==> src/rtl/ifft_pkg.sv <==
// Shared types and constants for the 8-point streaming inverse FFT:
// packed complex word, FSM states, twiddle table and bit-reversal helper.
package ifft_pkg;

  localparam int unsigned DW  = 17;
  localparam int unsigned TW  = 17;
  localparam int unsigned NPT = 8;

  typedef struct packed {
    logic signed [DW-1:0] re;
    logic signed [DW-1:0] im;
  } cplx_t;

  typedef struct packed {
    logic signed [TW-1:0] re;
    logic signed [TW-1:0] im;
  } twid_t;

  typedef enum logic [1:0] {LOAD, CALC, OUT} state_e;

  // exp(+j*2*pi*m/8), 32768 == +1.0
  localparam twid_t W0 = '{re:  17'sd32768, im: 17'sd0};
  localparam twid_t W1 = '{re:  17'sd23170, im: 17'sd23170};
  localparam twid_t W2 = '{re:  17'sd0,     im: 17'sd32768};
  localparam twid_t W3 = '{re: -17'sd23170, im: 17'sd23170};

  function automatic twid_t twiddle(input logic [1:0] m);
    case (m)
      2'd0:    return W0;
      2'd1:    return W1;
      2'd2:    return W2;
      default: return W3;
    endcase
  endfunction

  function automatic logic [2:0] bitrev3(input logic [2:0] i);
    return {i[0], i[1], i[2]};
  endfunction

endpackage

==> src/rtl/ifft_bfly.sv <==
// Combinational radix-2 butterfly: t = (b*W)>>>15, outputs sat((a+t)>>>1)
// and sat((a-t)>>>1), with floor-truncating arithmetic shifts.
module ifft_bfly
  import ifft_pkg::*;
(
  input  cplx_t a_i,
  input  cplx_t b_i,
  input  twid_t w_i,
  output cplx_t p_o,
  output cplx_t q_o
);

  localparam int unsigned PW  = DW + TW;  // partial product width
  localparam int unsigned TSW = PW - 15;  // twiddled term width
  localparam int unsigned SW  = TSW + 1;  // add/sub width

  logic signed [PW-1:0]  br, bi, wr, wi;
  logic signed [PW-1:0]  prod_re, prod_im;
  logic signed [TSW-1:0] t_re, t_im;
  logic signed [SW-1:0]  sum_re, sum_im, dif_re, dif_im;

  // Any value outside the DW-bit range clamps to the nearest rail.
  function automatic logic signed [DW-1:0] sat(input logic [SW-2:0] x);
    if (x[SW-2:DW-1] == '0 || x[SW-2:DW-1] == '1) return x[DW-1:0];
    else if (x[SW-2])                             return {1'b1, {(DW-1){1'b0}}};
    else                                          return {1'b0, {(DW-1){1'b1}}};
  endfunction

  always_comb begin
    br      = PW'(b_i.re);
    bi      = PW'(b_i.im);
    wr      = PW'(w_i.re);
    wi      = PW'(w_i.im);
    prod_re = br * wr - bi * wi;
    prod_im = br * wi + bi * wr;
    t_re    = TSW'(prod_re >>> 15);
    t_im    = TSW'(prod_im >>> 15);
    sum_re  = SW'(a_i.re) + SW'(t_re);
    sum_im  = SW'(a_i.im) + SW'(t_im);
    dif_re  = SW'(a_i.re) - SW'(t_re);
    dif_im  = SW'(a_i.im) - SW'(t_im);
    p_o.re  = sat((SW-1)'(sum_re >>> 1));
    p_o.im  = sat((SW-1)'(sum_im >>> 1));
    q_o.re  = sat((SW-1)'(dif_re >>> 1));
    q_o.im  = sat((SW-1)'(dif_im >>> 1));
  end

endmodule

==> src/rtl/ifft8_stream.sv <==
// Streaming 8-point radix-2 inverse FFT: loads bins in bit-reversed order,
// runs 12 in-place butterfly cycles, then streams time samples in order.
module ifft8_stream
  import ifft_pkg::*;
(
  input  logic          clk,
  input  logic          rst_n,
  input  logic          in_valid,
  output logic          in_ready,
  input  logic [2*DW-1:0] data_in,
  output logic          out_valid,
  input  logic          out_ready,
  output logic [2*DW-1:0] data_out,
  output logic          out_last
);

  state_e      state_q, state_d;
  logic [3:0]  cnt_q, cnt_d;
  logic [2:0]  idx_q, idx_d;
  logic        in_ready_q, out_valid_q;
  logic        load_we, calc_we;

  cplx_t       mem_q [NPT];

  logic [1:0]  stage, bidx, tw_m;
  logic [2:0]  p_addr, q_addr;
  twid_t       tw;
  cplx_t       bf_p, bf_q;

  assign stage = cnt_q[3:2];
  assign bidx  = cnt_q[1:0];

  // Closed forms of p=((b>>s)<<(s+1))+(b&(h-1)), q=p+h, m=(b&(h-1))<<(2-s).
  always_comb begin
    p_addr = '0;
    q_addr = '0;
    tw_m   = '0;
    case (stage)
      2'd0: begin
        p_addr = {bidx, 1'b0};
        q_addr = {bidx, 1'b1};
      end
      2'd1: begin
        p_addr = {bidx[1], 1'b0, bidx[0]};
        q_addr = {bidx[1], 1'b1, bidx[0]};
        tw_m   = {bidx[0], 1'b0};
      end
      default: begin
        p_addr = {1'b0, bidx};
        q_addr = {1'b1, bidx};
        tw_m   = bidx;
      end
    endcase
  end

  assign tw = twiddle(tw_m);

  ifft_bfly u_bfly (
    .a_i (mem_q[p_addr]),
    .b_i (mem_q[q_addr]),
    .w_i (tw),
    .p_o (bf_p),
    .q_o (bf_q)
  );

  always_comb begin
    state_d = state_q;
    cnt_d   = cnt_q;
    idx_d   = idx_q;
    load_we = 1'b0;
    calc_we = 1'b0;
    case (state_q)
      LOAD: begin
        if (in_valid && in_ready_q) begin
          load_we = 1'b1;
          if (cnt_q == 4'd7) begin
            state_d = CALC;
            cnt_d   = '0;
          end else begin
            cnt_d = cnt_q + 4'd1;
          end
        end
      end
      CALC: begin
        calc_we = 1'b1;
        if (cnt_q == 4'd11) begin
          state_d = OUT;
          cnt_d   = '0;
        end else begin
          cnt_d = cnt_q + 4'd1;
        end
      end
      OUT: begin
        if (out_valid_q && out_ready) begin
          if (idx_q == 3'd7) begin
            state_d = LOAD;
            idx_d   = '0;
          end else begin
            idx_d = idx_q + 3'd1;
          end
        end
      end
      default: begin
        state_d = LOAD;
        cnt_d   = '0;
        idx_d   = '0;
      end
    endcase
  end

  always_ff @(posedge clk or negedge rst_n) begin
    if (!rst_n) begin
      state_q     <= LOAD;
      cnt_q       <= '0;
      idx_q       <= '0;
      in_ready_q  <= 1'b0;
      out_valid_q <= 1'b0;
    end else begin
      state_q     <= state_d;
      cnt_q       <= cnt_d;
      idx_q       <= idx_d;
      in_ready_q  <= (state_d == LOAD);
      out_valid_q <= (state_d == OUT);
    end
  end

  // Sample buffer needs no reset: every location is rewritten on each LOAD.
  always_ff @(posedge clk) begin
    if (load_we) mem_q[bitrev3(cnt_q[2:0])] <= cplx_t'(data_in);
    if (calc_we) begin
      mem_q[p_addr] <= bf_p;
      mem_q[q_addr] <= bf_q;
    end
  end

  assign in_ready  = in_ready_q;
  assign out_valid = out_valid_q;
  assign data_out  = out_valid_q ? mem_q[idx_q] : '0;
  assign out_last  = out_valid_q && (idx_q == 3'd7);

endmodule

==> config.mk <==
export PLATFORM = ihp-sg13g2
export DESIGN_NAME = ifft8_stream
export DESIGN_NICKNAME = d
export VERILOG_FILES = /design/src/rtl/ifft_pkg.sv /design/src/rtl/ifft_bfly.sv /design/src/rtl/ifft8_stream.sv
export SDC_FILE = /design/constraint.sdc
export NUM_CORES = 2
export LEC_CHECK = 0
export BUFFER_PORTS_ARGS = -buffer_cell sg13g2_buf_1
export CELL_PAD_IN_SITES_DETAIL_PLACEMENT = 0
export CELL_PAD_IN_SITES_GLOBAL_PLACEMENT = 2
export CORE_ASPECT_RATIO = 0.5
export CORE_MARGIN = 20
export CORE_UTILIZATION = 45
export CTS_BUF_LIST = sg13g2_buf_8
export DETAILED_ROUTE_END_ITERATION = 12
export PLACE_DENSITY = 0.93
export SKIP_LAST_GASP = 1
export SLEW_MARGIN = 15
export SYNTH_ARGS = -nofsm -noshare
export SYNTH_HDL_FRONTEND = slang
export SYNTH_SLANG_ARGS = --single-unit
==> constraint.sdc <==
create_clock -name clk -period 12 [get_ports clk]
set_clock_uncertainty 0.05 [all_clocks]
set_input_delay 2.4 -clock clk [delete_from_list [all_inputs] [get_ports clk]]
set_output_delay 2.4 -clock clk [all_outputs]
set_load 0.01 [all_outputs]
# [Word-level counts from Yosys, hierarchy flattened]
# Memory sizes are Yosys's and may differ from the RTL's.
# Cells that the tools add are included.
[totals] regBits=11 ramBits=272 in_bits=38 wordCells=90 mem_count=1
[memory_table] memory="mem_q" words=8 word_bits=34 rd=3 rd_ports_with_merged_regs=0 wr=2 line="ifft8_stream.sv:23" source="cplx_t mem_q [NPT];"
[op_classes] add_sub_neg=8 mul=4 n_eq_ne=15 n_mux=36 bitwise_logic=2 reduce_logical=19
[op_table] cell="17-bit by 17-bit multiplier with 34-bit output" n=4
[op_table] cell="17-bit 2-to-1 mux" n=8
[op_table] cell="34-bit case mux with 3 select lines" n=1
[op_table] cell="34-bit 2-to-1 mux" n=2
[op_table] cell="17-bit by 19-bit adder with 20-bit output" n=2
[op_table] cell="17-bit by 19-bit subtractor with 20-bit output" n=2
[op_table] cell="34-bit adder" n=1
[op_table] cell="34-bit OR reduction" n=1
[op_table] cell="34-bit subtractor" n=1
[op_table] cell="3-bit case mux with 2 select lines" n=3
[op_table] cell="3-bit == test, second input constant" n=5
[op_table] cell="3-bit zero test" n=4
[op_table] cell="4-bit 2-to-1 mux" n=3
[op_table] cell="4-bit case mux with 3 select lines" n=1
[op_table] cell="2-bit 2-to-1 mux" n=5
[op_table] cell="3-bit 2-to-1 mux" n=3
[op_table] cell="2-bit zero test" n=4
[op_table] cell="1-bit 2-to-1 mux" n=8
[op_table] cell="2-bit by 1-bit == test with 1-bit output, second input constant" n=3
[op_table] cell="2-bit == test, second input constant" n=3
[op_table] cell="2-bit case mux with 3 select lines" n=1
[op_table] cell="4-bit by 1-bit adder with 4-bit output, second input constant" n=1
[op_table] cell="4-bit by 3-bit == test with 1-bit output, second input constant" n=1
[op_table] cell="4-bit == test, second input constant" n=1
[op_table] cell="other kinds (8)" n=16

# [Depth between registers and ports, before layout]
[depth] ltp_word=11 depth_mapped=65 mapped_depth_nobuf=39

# [By module]
# A second synthesis with hierarchy kept.
[unflattened] hier_cells=14117 area_unflattened_um2=159499.9
[modules_own_cells] mod="ifft_bfly" instances=1 cells_each=11926 area_per_inst_um2=121796.9 seq_area_each_um2=0.0
[modules_own_cells] mod="ifft8_stream" instances=1 cells_each=2191 area_per_inst_um2=37703.0 seq_area_each_um2=13814.8

# [Worst setup path after synthesis]
# OpenSTA, ideal clock, no wires.
[synth_path] path_kind="register to register" from="register cnt_q[2]" to="memory mem_q[0][27] in the netlist's numbering" arrival_ps=6229 setup_slack_ps=5591 path_stages_with_launch=59 cell_sequence="dfrbpq_1 > buf_8 > or2_1 > buf_8 > buf_16 > mux2_1 > a221oi_1 > buf_4 > nand2_1 > buf_8 > a221oi_1 > buf_2 > nand2_1 > a21oi_2 > xnor2_1 > mux2_1 > buf_2 > o21ai_1 > [... 23 more ...] > o21ai_1 > a21oi_2 > o21ai_1 > a21oi_2 > o21ai_1 > a22oi_1 > buf_4 > o21ai_1 > buf_2 > a21o_1 > buf_8 > and4_2 > nor2_2 > buf_8 > buf_8 > a21o_1 > buf_8 > o21ai_1"
[synth_rtl] item="start: declaration" line="ifft8_stream.sv:18" source="logic [3:0] cnt_q, cnt_d;"
[synth_rtl] item="start signal: assignment" line="ifft8_stream.sv:120" source="cnt_q <= cnt_d;"
[synth_rtl] item="end: declaration" line="ifft8_stream.sv:23"

==> flow_summary.ini <==
[drt]
vias = 70700
drc = 0
wl_per_cell_um = 41.5
viasPerCell = 7.46
drt-total-wl_um = 393000
firstDrtPassIters = 5
detail_route.iter0.violations = 6765
drtAntennaViolNets = 0

[place]
place.gp.congestion = 0.681
port_buffers = 74
hpwl_um = 336000
placedCellCount = 9431

[critical_path]
cpMostUsedCell = o21ai_1
critPathLaunchType = flop
criticalPathCategory = reg2reg
cp-end-kind = flop
cpMaxStageDelayCell = a221oi_1
path_max_fanout = 8
max_stage_delay_ps = 800
required_ps = 12110
critPathArrivalTime_ps = 10660

[finish]
most-common-layout-cells = nand2_1 (1128), o21ai_1 (1027), xnor2_1 (994)
area_delta_synth_final_pct = -8.80
final_cells = 9482
nets = 9516
final_common_cell = nand2_1
fill_cells = 17100
antennaDiodeCount = 0
drive_gt1_share_pct = 1.76

[timing]
worst_pin_slew_ps = 1070
setup_viol = 0
grt_setup_unrepaired = false
fin_setup_tns_ps = 0
fin_crit_ps = 10550
drv_fanout = 0
timing.final.crit_share_pct = 87.9
finalMaxSlewViolations = 0
max_freq_mhz = 94.8
hold_violations = 0
relSlewSlack_pct = 57.3

[grt]
grt_pass1_vias = 65800
grt_use_total_pct = 15.4
grt_overflow = 0
grt_max_degree = 9
antenna_found_initial = 1
grt_pass1_wl_um = 544000

[min_path]
hold_path_class = reg2reg

[floorplanning]
initial_utilization_pct = 45.7
core_um2 = 262000
tap_cells = 0
die_w_um = 770
die_h_um = 405
dieArea_um2 = 312000
rows = 95
boundaryPins = 75

[synth]
yosysSeqAreaShare_pct = 11.5
syn_area_per_cell_um2 = 11.8
synth_area_um2 = 120000
synth-seq-cells = 282
synthDistinctLibCells = 46
synthFlopType = dfrbpq_1
yosys_warnings = 1
syn_inst = 10200

[clock_tree]
cts_hold_buf = 0
numCtsBuffers = 45
postCtsSetupBuffers = 0
clock_sinks = 282
clock_path_buffers = 3
cts-resized-gates = 0
ctsRootBufferMaster = buf_8
clk_pin_slew_ps = 40
cts_tree = done
htreeDepth = 3
clk_latency_ps = 310

[flow_run]
cap_violations = 0

[run_status]
status = finished, final reports clean
layout make-up:
type,instances,area [um^2],share of cell area (%)
clock buffers,49,1160,1.06
repair buffers,734,5330,4.87
inverters,248,1380,1.26
tie cells,272,1970,1.81
clock inverters,2,18.1,0.0166
multi-input cells,7895,85600,78.3
flip-flops and latches,282,13800,12.6
critical path, delay by kind of cell (launching register included):
| family | cells | cell delay [ps] |
|---|---|---|
| buffers and inverters | 8 | 1470 |
| flip-flops | 1 | 280 |
| AO/OA/AOI/OAI | 18 | 4290 |
| XOR/XNOR | 9 | 2530 |
| multiplexers | 1 | 290 |
| AND/OR/NAND/NOR | 7 | 1460 |
kinds of logic (layout without fill, tap and decap cells):
kind of cell	count (synthesis)	in the layout	share of synthesized area (%)
AOI/OAI and AO/OA	2717	2717	23.3
xor gates and xnor gates	1264	1264	15.3
buffers and inverters	1972	1033	17.0
DFF	282	282	11.5
muxes	327	327	7.30
other	1	272	0.00606
and+or+nand+nor	3587	3587	25.5
cells in the mapped netlist, types with 36 or more instances:
cell         n  area, um^2
buf_4      244        3540
a22oi_1    386        4190
a21oi_2     36         523
mux2_1     183        3320
nand3_1    308        2790
nand2b_1   227        2060
nand2_1   1128        8190
xor2_1     270        3920
o21ai_1   1027        9320
nor2b_1    124        1120
inv_1      237        1290
nand3b_1    57         724
a21oi_1    715        6490
and3_1      73         927
nor2_1     780        5660
a21o_1     343        4360
dfrbpq_1   282       13800
a221oi_1   210        3050
xnor2_1    994       14400
nor3_1     183        1660
mux4_1     141        5370
buf_2      305        2770
nand4_1     77         838
or3_1       72         914
or2_1      126        1140
buf_1      946        6870
and2_1     258        2340
nor4_1      58         631
buf_8      199        4690
flip-flops by register name, indices dropped and copies added, names as in the netlist:
signal	count
cnt_q	4
mem_q	272
out_valid	1
idx_q	3
state_q	1
in_ready	1
final timing paths:
path	slack (ps)	endpoint	depth (start not counted)	start
min	250	mem_q[0][29]	2	mem_q[0][29]
min reg2reg	250	mem_q[0][29]	2	mem_q[0][29]
max	1450	mem_q[3][5]	43	cnt_q[0]
min in group asynchronous	2340	idx_q[0]	1	rst_n
max reg2reg	1450	mem_q[3][5]	43	cnt_q[0]
max in group asynchronous	9230	cnt_q[2]	2	rst_n
metal layers:
metal	wire length, um	up-vias	GRT usage, %
Metal3	194000	4514	28.6
Metal1	-	32700	-
Metal4	32900	638	1.08
Metal5	19200	-	2.31
Metal2	147000	32900	29.6
metrics by stage:
step	area [um^2]	hold WS [ps]	setup WS [ps]	util, %
4_1_cts	109000	250	1820	41.7
3_3_place_gp	108000	233	1920	41.3
5_1_grt	109000	274	863	41.7
3_5_place_dp	108000	241	1840	41.3
6_report	109000	253	1450	41.7
2_1_floorplan	122000	221	5590	-
Power is left out: the tool's default activity adds up to more than one toggle a clock period on the data nets, which glitch-free logic cannot reach.
